==> src/rtl/g15_pkg.sv <==
// ----------------------------------------------------------------------------
// g15_pkg
// Shared G-15 definitions used by the drum-line host ports.
//   WORD_BITS          bits per drum word (LSB first on the track)
//   g15_word_t         one drum word
//   host_port_state_t  host-port sequencer states (fixed 2-bit encoding)
// ----------------------------------------------------------------------------
package g15_pkg;

  localparam int WORD_BITS = 29;

  typedef logic [WORD_BITS-1:0] g15_word_t;

  typedef enum logic [1:0] {
    HP_IDLE = 2'd0,
    HP_WAIT = 2'd1,
    HP_XFER = 2'd2,
    HP_RESP = 2'd3
  } host_port_state_t;

endpackage

==> src/rtl/word_serdes.sv <==
// ----------------------------------------------------------------------------
// word_serdes
// One-word serial shift-out / capture-in register with a bit counter.
// The word to send is parallel-loaded, then shifted out LSB first, one bit
// per shift_en cycle. In the same cycles the serial input is shifted into a
// capture register, so after W shifts cap_word holds the word that passed.
// Ports:
//   clk        in  1   clock (one drum bit time)
//   rst        in  1   synchronous active-high reset (bit counter only)
//   load       in  1   load load_data and restart the bit counter
//   load_data  in  W   word to shift out
//   shift_en   in  1   advance one bit
//   din        in  1   serial input captured on each shift
//   dout       out 1   current outgoing bit (LSB of the shift register)
//   last       out 1   the current shift is bit W-1
//   cap_word   out W   captured word including the current din bit
// ----------------------------------------------------------------------------
module word_serdes #(
  parameter int W  = 29,
  parameter int CW = $clog2(W)
) (
  input  logic         clk,
  input  logic         rst,
  input  logic         load,
  input  logic [W-1:0] load_data,
  input  logic         shift_en,
  input  logic         din,
  output logic         dout,
  output logic         last,
  output logic [W-1:0] cap_word
);

  logic [W-1:0]  shreg;
  logic [W-1:0]  cap;
  logic [CW-1:0] bit_cnt;

  always_ff @(posedge clk) begin
    if (rst) begin
      bit_cnt <= '0;
    end else if (load) begin
      bit_cnt <= '0;
    end else if (shift_en) begin
      bit_cnt <= last ? '0 : bit_cnt + CW'(1);
    end
  end

  // NOTE: the data registers carry no reset; their contents only matter after
  // a load (shreg) or a full word of shifts (cap), so a reset would add logic
  // without changing behaviour.
  always_ff @(posedge clk) begin
    if (load) begin
      shreg <= load_data;
    end else if (shift_en) begin
      shreg <= shreg >> 1;
    end
    if (shift_en) begin
      cap <= cap_word;
    end
  end

  // Capture shifts in from the top so the first bit seen ends up in bit 0.
  assign cap_word = {din, cap[W-1:1]};
  assign last     = (bit_cnt == CW'(W - 1));
  assign dout     = shreg[0];

endmodule

==> src/rtl/short_line_host_port.sv <==
// ----------------------------------------------------------------------------
// short_line_host_port
// Host-side word access to one recirculating short line (LINE_WORDS words of
// WORD_BITS bits). A request waits for its word to come round, then for one
// word time captures the line output and, on writes, replaces the track input
// with the new data (host_wr gates track din like LB & D5 gates a
// destination). The response returns the word as it was at the start of the
// pass, i.e. the old value on writes.
// Ports:
//   CLOCK      in  1   system clock, one cycle per drum bit
//   rst        in  1   synchronous active-high reset
//   T28        in  1   bit time 28 (last bit) of every word
//   WL         in  1   with T28 of the last line word; next word is 0
//   line_out   in  1   serial output of the served track
//   host_wr    out 1   track din must take host_bit instead of recirculating
//   host_bit   out 1   serial write data
//   req_valid  in  1   request handshake (fires on req_valid & req_ready)
//   req_ready  out 1
//   req_write  in  1   1 = write req_data, 0 = read only
//   req_word   in  2   word index, reduced mod LINE_WORDS
//   req_data   in  WB  write data
//   rsp_valid  out 1   response handshake, held until rsp_ready
//   rsp_ready  in  1
//   rsp_data   out WB  word contents at the start of the transfer
//   locked     out 1   word counter synchronised by a WL
//   sync_err   out 1   sticky: T28 disagreed with the bit counter in a transfer
// ----------------------------------------------------------------------------
module short_line_host_port #(
  parameter int WORD_BITS  = g15_pkg::WORD_BITS,
  parameter int LINE_WORDS = 4
) (
  input  logic                 CLOCK,
  input  logic                 rst,
  input  logic                 T28,
  input  logic                 WL,
  input  logic                 line_out,
  output logic                 host_wr,
  output logic                 host_bit,
  input  logic                 req_valid,
  output logic                 req_ready,
  input  logic                 req_write,
  input  logic [1:0]           req_word,
  input  logic [WORD_BITS-1:0] req_data,
  output logic                 rsp_valid,
  input  logic                 rsp_ready,
  output logic [WORD_BITS-1:0] rsp_data,
  output logic                 locked,
  output logic                 sync_err
);

  import g15_pkg::*;

  localparam int WC_W = (LINE_WORDS > 1) ? $clog2(LINE_WORDS) : 1;

  host_port_state_t       state;
  logic [WC_W-1:0]        wc;        // index of the word currently passing
  logic [WC_W-1:0]        wc_nxt;    // word that starts after this T28
  logic [WC_W-1:0]        req_tgt;
  logic [WC_W-1:0]        tgt_word;
  logic                   wr_flag;
  logic                   fire;
  logic                   xfer;
  logic                   ser_dout;
  logic                   bit_last;
  logic [WORD_BITS-1:0]   cap_word;

  assign fire     = req_valid & req_ready;
  assign xfer     = (state == HP_XFER);
  assign req_tgt  = WC_W'(int'(req_word) % LINE_WORDS);
  assign wc_nxt   = (WL || wc == WC_W'(LINE_WORDS - 1)) ? '0 : wc + WC_W'(1);

  assign req_ready = (state == HP_IDLE) && locked;
  assign rsp_valid = (state == HP_RESP);
  // Decoded straight from state so a reset edge drops the write gate at once.
  assign host_wr   = xfer && wr_flag;
  assign host_bit  = host_wr && ser_dout;

  // NOTE: every register here is updated with non-blocking assignments so all
  // of them see the pre-edge values of each other, as real flops do.
  always_ff @(posedge CLOCK) begin
    if (rst) begin
      state    <= HP_IDLE;
      wc       <= '0;
      locked   <= 1'b0;
      sync_err <= 1'b0;
      rsp_data <= '0;
      wr_flag  <= 1'b0;
      tgt_word <= '0;
    end else begin
      if (T28) wc <= wc_nxt;
      if (WL)  locked <= 1'b1;

      case (state)
        HP_IDLE: begin
          if (fire) begin
            wr_flag  <= req_write;
            tgt_word <= req_tgt;
            // Target word starts right after this edge: skip the wait.
            state    <= (T28 && wc_nxt == req_tgt) ? HP_XFER : HP_WAIT;
          end
        end
        HP_WAIT: begin
          if (T28 && wc_nxt == tgt_word) state <= HP_XFER;
        end
        HP_XFER: begin
          // T28 must coincide with the last bit and only with it.
          if (T28 != bit_last) sync_err <= 1'b1;
          if (bit_last) begin
            rsp_data <= cap_word;
            state    <= HP_RESP;
          end
        end
        HP_RESP: begin
          if (rsp_ready) state <= HP_IDLE;
        end
        default: state <= HP_IDLE;
      endcase
    end
  end

  word_serdes #(
    .W (WORD_BITS)
  ) u_serdes (
    .clk       (CLOCK),
    .rst       (rst),
    .load      (fire),
    .load_data (req_data),
    .shift_en  (xfer),
    .din       (line_out),
    .dout      (ser_dout),
    .last      (bit_last),
    .cap_word  (cap_word)
  );

endmodule
==> config.mk <==
export PLATFORM = asap7
export DESIGN_NAME = short_line_host_port
export DESIGN_NICKNAME = d
export VERILOG_FILES = /design/src/rtl/g15_pkg.sv /design/src/rtl/word_serdes.sv /design/src/rtl/short_line_host_port.sv
export SDC_FILE = /design/constraint.sdc
export NUM_CORES = 1
export LEC_CHECK = 0
export ABC_CLOCK_PERIOD_IN_PS = 302
export BUFFER_PORTS_ARGS = -buffer_cell BUFx2_ASAP7_75t_R
export CAP_MARGIN = 20
export CORE_ASPECT_RATIO = 1.1
export CORE_MARGIN = 0.5
export CORE_UTILIZATION = 57
export CORNER = TC
export DETAILED_ROUTE_END_ITERATION = 7
export PLACE_DENSITY_LB_ADDON = 0.25
export SLEW_MARGIN = 20
export SYNTH_ARGS = -nofsm -noshare
export SYNTH_HDL_FRONTEND = slang
export SYNTH_SLANG_ARGS = --single-unit
==> constraint.sdc <==
# times in ps, capacitances in fF
create_clock -name CLOCK -period 302 [get_ports CLOCK]
set_input_delay 60.4 -clock CLOCK [delete_from_list [all_inputs] [get_ports CLOCK]]
set_output_delay 60.4 -clock CLOCK [all_outputs]
set_load 1 [all_outputs]
Word-level counts from Yosys, hierarchy flattened
Index checks and enable logic that the tools add are counted.
W data, S select, Z words.
{"block": "totals", "register_bits": 101, "output_inout_bits": 35, "elab_cells": 48}
{"block": "classes", "addsub": 2, "n_eq_ne": 12, "mux": 10, "bitwise_logic": 1, "n_reduce_logical": 13}
{"cell": "$mux W29", "count": 2}
{"cell": "$mux W2", "count": 6}
{"cell": "$pmux W2 S4", "count": 1}
{"cell": "$eq A2 B2 Y1 const B", "count": 3}
{"cell": "$reduce_and A2 Y1", "count": 3}
{"cell": "$add A5 B1 Y5 const B", "count": 1}
{"cell": "$eq A5 B5 Y1 const B", "count": 1}
{"cell": "$logic_and A1 B1 Y1", "count": 5}
{"cell": "$mux W5", "count": 1}
{"cell": "$eq A2 B2 Y1", "count": 2}
{"cell": "$ne A2 B1 Y1 const B", "count": 2}
{"cell": "$ne A2 B2 Y1 const B", "count": 2}
{"cell": "$reduce_and A4 Y1", "count": 1}
{"cell": "$add A2 B1 Y2 const B", "count": 1}
{"cell": "$eq A2 B1 Y1 const B", "count": 1}
{"cell": "$logic_not A2 Y1", "count": 1}
{"cell": "$reduce_bool A2 Y1", "count": 1}
{"cell": "$reduce_or A2 Y1", "count": 1}
{"cell": "$and A1 B1 Y1", "count": 1}
{"cell": "$logic_or A1 B1 Y1", "count": 1}
{"cell": "$ne A1 B1 Y1", "count": 1}

Depth between registers and ports, before layout
Gate-level depths: netlist of run 1.
{"block": "depth", "word_depth": 8, "mapped_depth": 8}

By module
Synthesis of run 1 repeated with hierarchy kept, for this count alone.
{"block": "hier_totals", "cells_unflattened": 507, "hier_area_um2": 64.866}
{"mod": "word_serdes", "n_inst": 1, "cells_each": 306, "area_each_um2": 39.701, "seq_area_each_um2": 18.079}
{"mod": "short_line_host_port", "n_inst": 1, "cells_each": 201, "area_each_um2": 25.165, "seq_area_each_um2": 11.081}

Least setup slack after synthesis of run 1
Ideal clock, no wire load.
{"block": "synth_timing", "path_kind": "reg-to-output", "startpoint": "reg state[1]", "endpoint": "out host_bit", "arrival_ps": 209.0, "t_required_ps": 241.6, "setup_slack_ps": 32.6, "stages_incl_launch_ff": 8, "n_path_buf": 3, "cell_sequence": "DFFHQNx1 > BUFx3 > INVx1 > NAND2x2 > BUFx3 > BUFx3 > OR3x1 > INVx1"}
{"block": "synth_via", "elab_chain_cells": 3}
{"element": "start: declaration", "line": "short_line_host_port.sv:55", "rtl": "host_port_state_t state;"}
{"element": "start signal: assignment", "line": "short_line_host_port.sv:99", "rtl": "state <= (T28 && wc_nxt == req_tgt) ? HP_XFER : HP_WAIT;"}
{"element": "$eq A2 B2 Y1", "line": "short_line_host_port.sv:68", "rtl": "assign xfer = (state == HP_XFER);"}
{"element": "$logic_and A1 B1 Y1", "line": "short_line_host_port.sv:75", "rtl": "assign host_wr = xfer && wr_flag;"}
{"element": "$logic_and A1 B1 Y1", "line": "short_line_host_port.sv:76", "rtl": "assign host_bit = host_wr && ser_dout;"}
{"element": "end: declaration", "line": "short_line_host_port.sv:38", "rtl": "output logic host_bit,"}
No other way between the ends.

Worst setup path in the final report of run 1
{"block": "layout_timing", "startpoint": "reg state[0]", "endpoint": "out req_ready"}
{"block": "layout_via", "elab_chain_cells": 2}
{"element": "$logic_not A2 Y1", "line": "short_line_host_port.sv:72", "rtl": "assign req_ready = (state == HP_IDLE) && locked;"}
{"element": "$logic_and A1 B1 Y1", "line": "short_line_host_port.sv:72"}
{"element": "end: declaration", "line": "short_line_host_port.sv:40", "rtl": "output logic req_ready,"}
No other way between the ends.

==> results.py, run 1 <==
metrics = {
    "run_status": {
        "status": "completed",
    },
    "placement": {
        "gp_congestion": 0.522,
        "place_ws_ps": 31.9,
        "dp_hpwl_um": 669,
        "io_buffers": 73,
    },
    "critical_path": {
        "path_max_fanout": 7,
        "worst_ep_arrival_time_ps": 228,
        "reg2reg_slack_ps": 19,
        "cp.required_ps": 242,
        "critPathKind": "flip-flop to primary output",
        "cp-end-kind": "primary output",
        "timing.rr.end": "rsp_data[5]",
        "crit_path_start_kind": "flip-flop",
        "reg2reg_depth": 6,
        "worstReg2RegStart": "u_serdes.bit_cnt[1]",
    },
    "die": {
        "start_util_pct": 58.0,
        "die_h_um": 11.9,
        "dieWidth_um": 10.9,
        "ioPinCount": 74,
        "die-area_um2": 130,
        "core_area_um2": 106,
        "rows": 40,
    },
    "cts": {
        "clkTransAtPathRegs_ps": 29,
        "root_buffer": "BUFx4",
        "cts_hold_buf": 0,
        "cts_tree": "built",
        "numCtsBuffers": 9,
        "clock-sinks": 100,
        "cts_max_level": 3,
        "clk_path_buf_depth": 2,
        "clk_latency_ps": 66,
    },
    "sta": {
        "tightest_slew_ps": 86.0,
        "setup_violations": 0,
        "fmax_ghz": 3.46,
        "relSlewSlack_pct": 73.1,
        "finalCriticalPeriod_ps": 289,
        "skew_ps": 5.22,
        "report.final.slew_viol_count": 0,
        "rsz0062_at_grt": "no",
        "finalSetupTns_ps": 0,
        "final_hold_viol_count": 0,
        "setup_ws_ps": 13.2,
        "min_period_over_period_pct": 95.6,
        "fin_hold_ws_ps": 11.3,
    },
    "global_routing": {
        "grt_max_degree": 45,
        "grt_pass1_wl_um": 1570,
        "track_usage_pct": 9.18,
        "grt_pass1_vias": 3733,
        "grt_overflow_total": 0,
    },
    "power_and_ir_drop": {
        "peakVddDrop_v": 0.00492,
        "p_per_area_nw_per_um2": 13200,
        "p_leak_nw": 64.8,
    },
    "routing": {
        "antenna_left": 0,
        "vias": 4024,
        "drt_wl_total_um": 931,
        "drt_iter0_markers": 94,
        "vias_per_cell": 6.61,
        "drc": 0,
        "dr.pass1.iters": 4,
        "wl_per_cell_um": 1.53,
    },
    "synth": {
        "synth-simple-area-share_pct": 19.5,
        "ys_top_cells_by_count": "DFFHQNx1 (100), INVx1 (62), NAND2x1 (58), OA211x2 (56), AND3x1 (43)",
        "synth_area_leaders": "DFFHQNx1 (47%), OA211x2 (11%), NAND2x1 (8.2%), AND3x1 (6.1%), AOI21x1 (5.1%)",
        "synth_seq_area_share_pct": 47.4,
        "synth_comb_area_leader": "compound AO/OA/AOI/OAI gates",
        "synth.most_common_cell": "DFFHQNx1",
        "syn_area_um2": 61.5,
        "synth_cells": 457,
        "synth_cell_types": 28,
        "yosysWarnings": 1,
        "synth_top_area_cell": "DFFHQNx1",
        "synth-xor-area-share_pct": 0.521,
        "synth_adder_area_share_pct": 0,
        "synth_top_area_share_pct": 47.4,
        "yosys_most_used_dff": "DFFHQNx1",
        "synth_compound_area_share_pct": 23.1,
        "ys_seq_elements": 100,
        "syn_nets": 496,
        "avgSynthCellArea_um2": 0.135,
        "synthArstFlopShare_pct": 0,
    },
    "final_layout": {
        "drive_gt1_share_pct": 34.8,
        "areaGrowthSynthToFinish_pct": 13.8,
        "antenna-diode-count": 0,
        "nNetsFinal": 564,
        "finish.utilization_pct": 65.9,
    },
    "hold_path": {
        "hold_path_end": "u_serdes.shreg[25]",
        "hp-start": "req_data[25]",
        "holdPathStages": 2,
        "hold_path_class": "primary input to flip-flop",
    },
    "job": {
        "drv_cap": 0,
    },
}
-- layout by cell type (no fill, tap or decap), drive strengths merged --
master,count
BUF,104
AO221,8
AOI21,27
AND5,1
OA211,56
DFFHQN,100
OA21,6
OR2,2
NAND2,59
INV,65
OR4,4
AND2,5
OAI21,2
NOR2,7
AND4,6
XNOR2,1
XOR2,1
AOI211,2
NOR3,1
OR3,4
AO21,25
AND3,43
-- flip-flops by register name, indices dropped and copies added (netlist names) --
signal            flops
rsp_data             29
state                 2
u_serdes.cap         28
wc                    2
sync_err              1
tgt_word              2
u_serdes.bit_cnt      5
u_serdes.shreg       29
wr_flag               1
locked                1
-- through the flow --
| stage | area [um2] | instances | total power [W] |
|---|---|---|---|
| global route | 70.0 | 609 | 0.000947 |
| floorplan | 61.5 | 457 | 0.000665 |
| CTS | 70.1 | 608 | 0.000926 |
| finish | 70.0 | 609 | 0.000923 |
| detailed placement | 67.6 | 590 | 0.000687 |
| global placement | 67.6 | 590 | 0.000684 |
-- worst max path at each step --
stage	end	slack [ps]	start
2_1_floorplan	host_bit	33	state[1]
3_3_place_gp	rsp_data[3]	37	u_serdes.bit_cnt[1]
3_5_place_dp	rsp_data[11]	32	u_serdes.bit_cnt[1]
4_1_cts	host_bit	1	state[1]
5_1_grt	req_ready	5	state[0]
6_report	req_ready	13	state[0]
-- cell type report --
type	count	area [um2]
Tap cell	80	2.33
Clock inverter	3	0.292
Timing Repair Buffer	92	7.17
Multi-Input combinational cell	260	26.5
Inverter	62	2.73
Sequential cell	100	29.2
Fill cell	569	36.1
Clock buffer	12	1.76
-- critical path, stage by stage, from the launching register on --
cell	delay, ps
DFFHQNx2	70
BUFx3	30
NAND2x1	22
NOR2x2	16
BUFx2	24
-- what timing repair did --
action | CTS | global route
pin swaps | 1 | 1
cloned | 1 | 0
endpoints found under the setup margin | 2 | 1
gates resized for setup | 3 | 0
setup buffers | 2 | 2
-- where the power goes --
group | switching (W) | internal, W | leakage, nW
registers | 0.0000317 | 0.000478 | 22.1
logic | 0.0000687 | 0.0000932 | 39.9
clock network | 0.000131 | 0.000120 | 2.76
total | 0.000232 | 0.000691 | 64.8
-- cells by family after synthesis --
logic type | Yosys count
buffers and inverters | 97
AO/OA/AOI/OAI | 126
XOR/XNOR | 2
AND/OR/NAND/NOR | 132
flip-flops | 100
-- metal layers --
metal,vias to the layer above,GRT usage (%),wire length [um]
M1,1683,-,-
M2,2107,20.6,380
M3,182,18.2,452
M4,50,2.39,59
M5,2,3.88,40
M6,0,0,0
M7,-,0,0
Power figures use the tool's default switching activity.
==> run 2: changes to the inputs <==
- SETUP_SLACK_MARGIN: unset -> 15.0
==> run 2 against run 1 <==
Effect of this change: worst hold slack improved by 0.63 ps; power increased by 0.18%; wire length increased by 0.54%; critical path depth increased by 2; clock skew increased by 0.15 ps.
==> results.py, run 2 (same netlist as run 1, synthesis figures left out) <==
metrics = {
    "cts": {
        "cts_tree": "built",
        "root_buffer": "BUFx4",
        "clkTransAtPathRegs_ps": 29,
        "cts_hold_buf": 0,
        "numCtsBuffers": 9,
        "clk_path_buf_depth": 2,
        "cts_max_level": 3,
        "clock-sinks": 100,
        "clk_latency_ps": 66,
    },
    "sta": {
        "report.final.slew_viol_count": 0,
        "fmax_ghz": 3.42,
        "min_period_over_period_pct": 96.9,
        "finalSetupTns_ps": 0,
        "rsz0062_at_grt": "yes",
        "setup_violations": 0,
        "finalCriticalPeriod_ps": 293,
        "skew_ps": 5.37,
        "setup_ws_ps": 9.42,
        "final_hold_viol_count": 0,
        "tightest_slew_ps": 89.3,
        "relSlewSlack_pct": 72.1,
    },
    "final_layout": {
        "n_fill_cell": 566,
        "areaGrowthSynthToFinish_pct": 14.8,
        "stdcell_area_um2": 70.6,
        "nNetsFinal": 568,
        "antenna-diode-count": 0,
        "top_regs": "rsp_data: 29 flops, u_serdes.shreg: 29 flops, u_serdes.cap: 28 flops",
        "layout_commonest_cell": "DFFHQNx1",
        "multi_input_area_um2": 26.6,
        "final_cell_mix": "DFFHQNx1 (99), BUFx2 (71), INVx1 (61)",
        "drive_gt1_share_pct": 35.5,
        "register_area_um2": 29.2,
    },
    "global_routing": {
        "grt_pass1_wl_um": 1590,
        "grt_max_degree": 45,
        "grt_overflow_total": 0,
        "grt_pass1_vias": 3758,
        "track_usage_pct": 9.28,
    },
    "critical_path": {
        "crit_path_start_kind": "flip-flop",
        "path_cells": "INVx2, NAND2x2, BUFx12f, OR3x1, INVx1, BUFx3",
        "slowest_delay_ps": 61,
        "path_max_fanout": 3,
        "critPathKind": "flip-flop to primary output",
        "cp-end-kind": "primary output",
        "cp.required_ps": 242,
        "worst_ep_arrival_time_ps": 232,
        "cp_slowest_cell": "DFFHQNx1",
    },
    "die": {
        "die_h_um": 11.9,
        "dieWidth_um": 10.9,
        "rows": 40,
        "start_util_pct": 58.0,
        "ioPinCount": 74,
        "die-area_um2": 130,
        "core_area_um2": 106,
    },
    "routing": {
        "wl_per_cell_um": 1.53,
        "dr.pass1.iters": 3,
        "drt_wl_total_um": 936,
        "wl_m2_um": 379,
        "drc": 0,
        "vias": 4038,
        "route.m3.wl_um": 456,
        "drt_iter0_markers": 93,
        "vias_per_cell": 6.59,
        "antenna_left": 0,
        "m4RoutedLength_um": 61,
    },
    "power_and_ir_drop": {
        "p_leak_nw": 66.4,
        "p_total_w": 0.000925,
        "p_per_area_nw_per_um2": 13100,
        "peakVddDrop_v": 0.00505,
    },
    "job": {
        "drv_cap": 0,
    },
    "placement": {
        "place_ws_ps": 31.9,
        "gp_congestion": 0.522,
        "dp_hpwl_um": 669,
        "placed_area_um2": 67.6,
        "io_buffers": 73,
    },
    "run_status": {
        "status": "completed",
    },
    "hold_path": {
        "hold_path_class": "primary input to flip-flop",
    },
}
run 2: power breakdown:
group          leakage (nW)  internal (W)  switching (W)  total, W
clock network          2.76      0.000120       0.000131  0.000251
registers              22.1      0.000478      0.0000317  0.000509
logic                  41.5     0.0000949      0.0000695  0.000164
run 2: path summary, 6_finish.rpt:
path	startpoint	end	slack (ps)	depth (start not counted)
max	state[1]	host_bit	9	6
max reg2reg	u_serdes.bit_cnt[1]	rsp_data[5]	19	6
min	req_data[25]	u_serdes.shreg[25]	12	2
min reg2reg	u_serdes.cap[1]	u_serdes.cap[1]	54	1
run 2: metrics by stage:
step	instances	hold WS, ps	util, %
2_1_floorplan	457	53.6	-
4_1_cts	611	10.6	66.4
3_5_place_dp	590	55.3	63.7
5_1_grt	613	7.98	66.5
6_report	613	12.0	66.5
3_3_place_gp	590	54.9	63.7
run 2: routing by layer:
metal,vias up,GRT usage (%),part of all wire [%]
M6,0,0,0
M2,2104,20.7,40
M3,193,18.5,49
M4,50,2.39,6.5
M5,0,3.88,4.1
M7,-,0,0
M1,1691,-,-
run 2: critical path, delay by kind of cell, from the launching register on:
kind                   cells  cell delay [ps]
buffers and inverters      4               63
DFF                        1               61
and+or+nand+nor            2               42
run 2: timing repair:
item | CTS | global route
setup buffers | 5 | 2
endpoints found under the setup margin | 3 | 3
cloned | 1 | 0
gates resized for setup | 6 | 0
pin swaps | 2 | 1
run 2: cell type report:
type,count,share of cell area (%)
inverter,62,3.86
clock inverter,3,0.413
timing repair buffer,96,10.9
multi-input combinational,260,37.7
clock buffer,12,2.50
sequential,100,41.3
tap,80,3.30
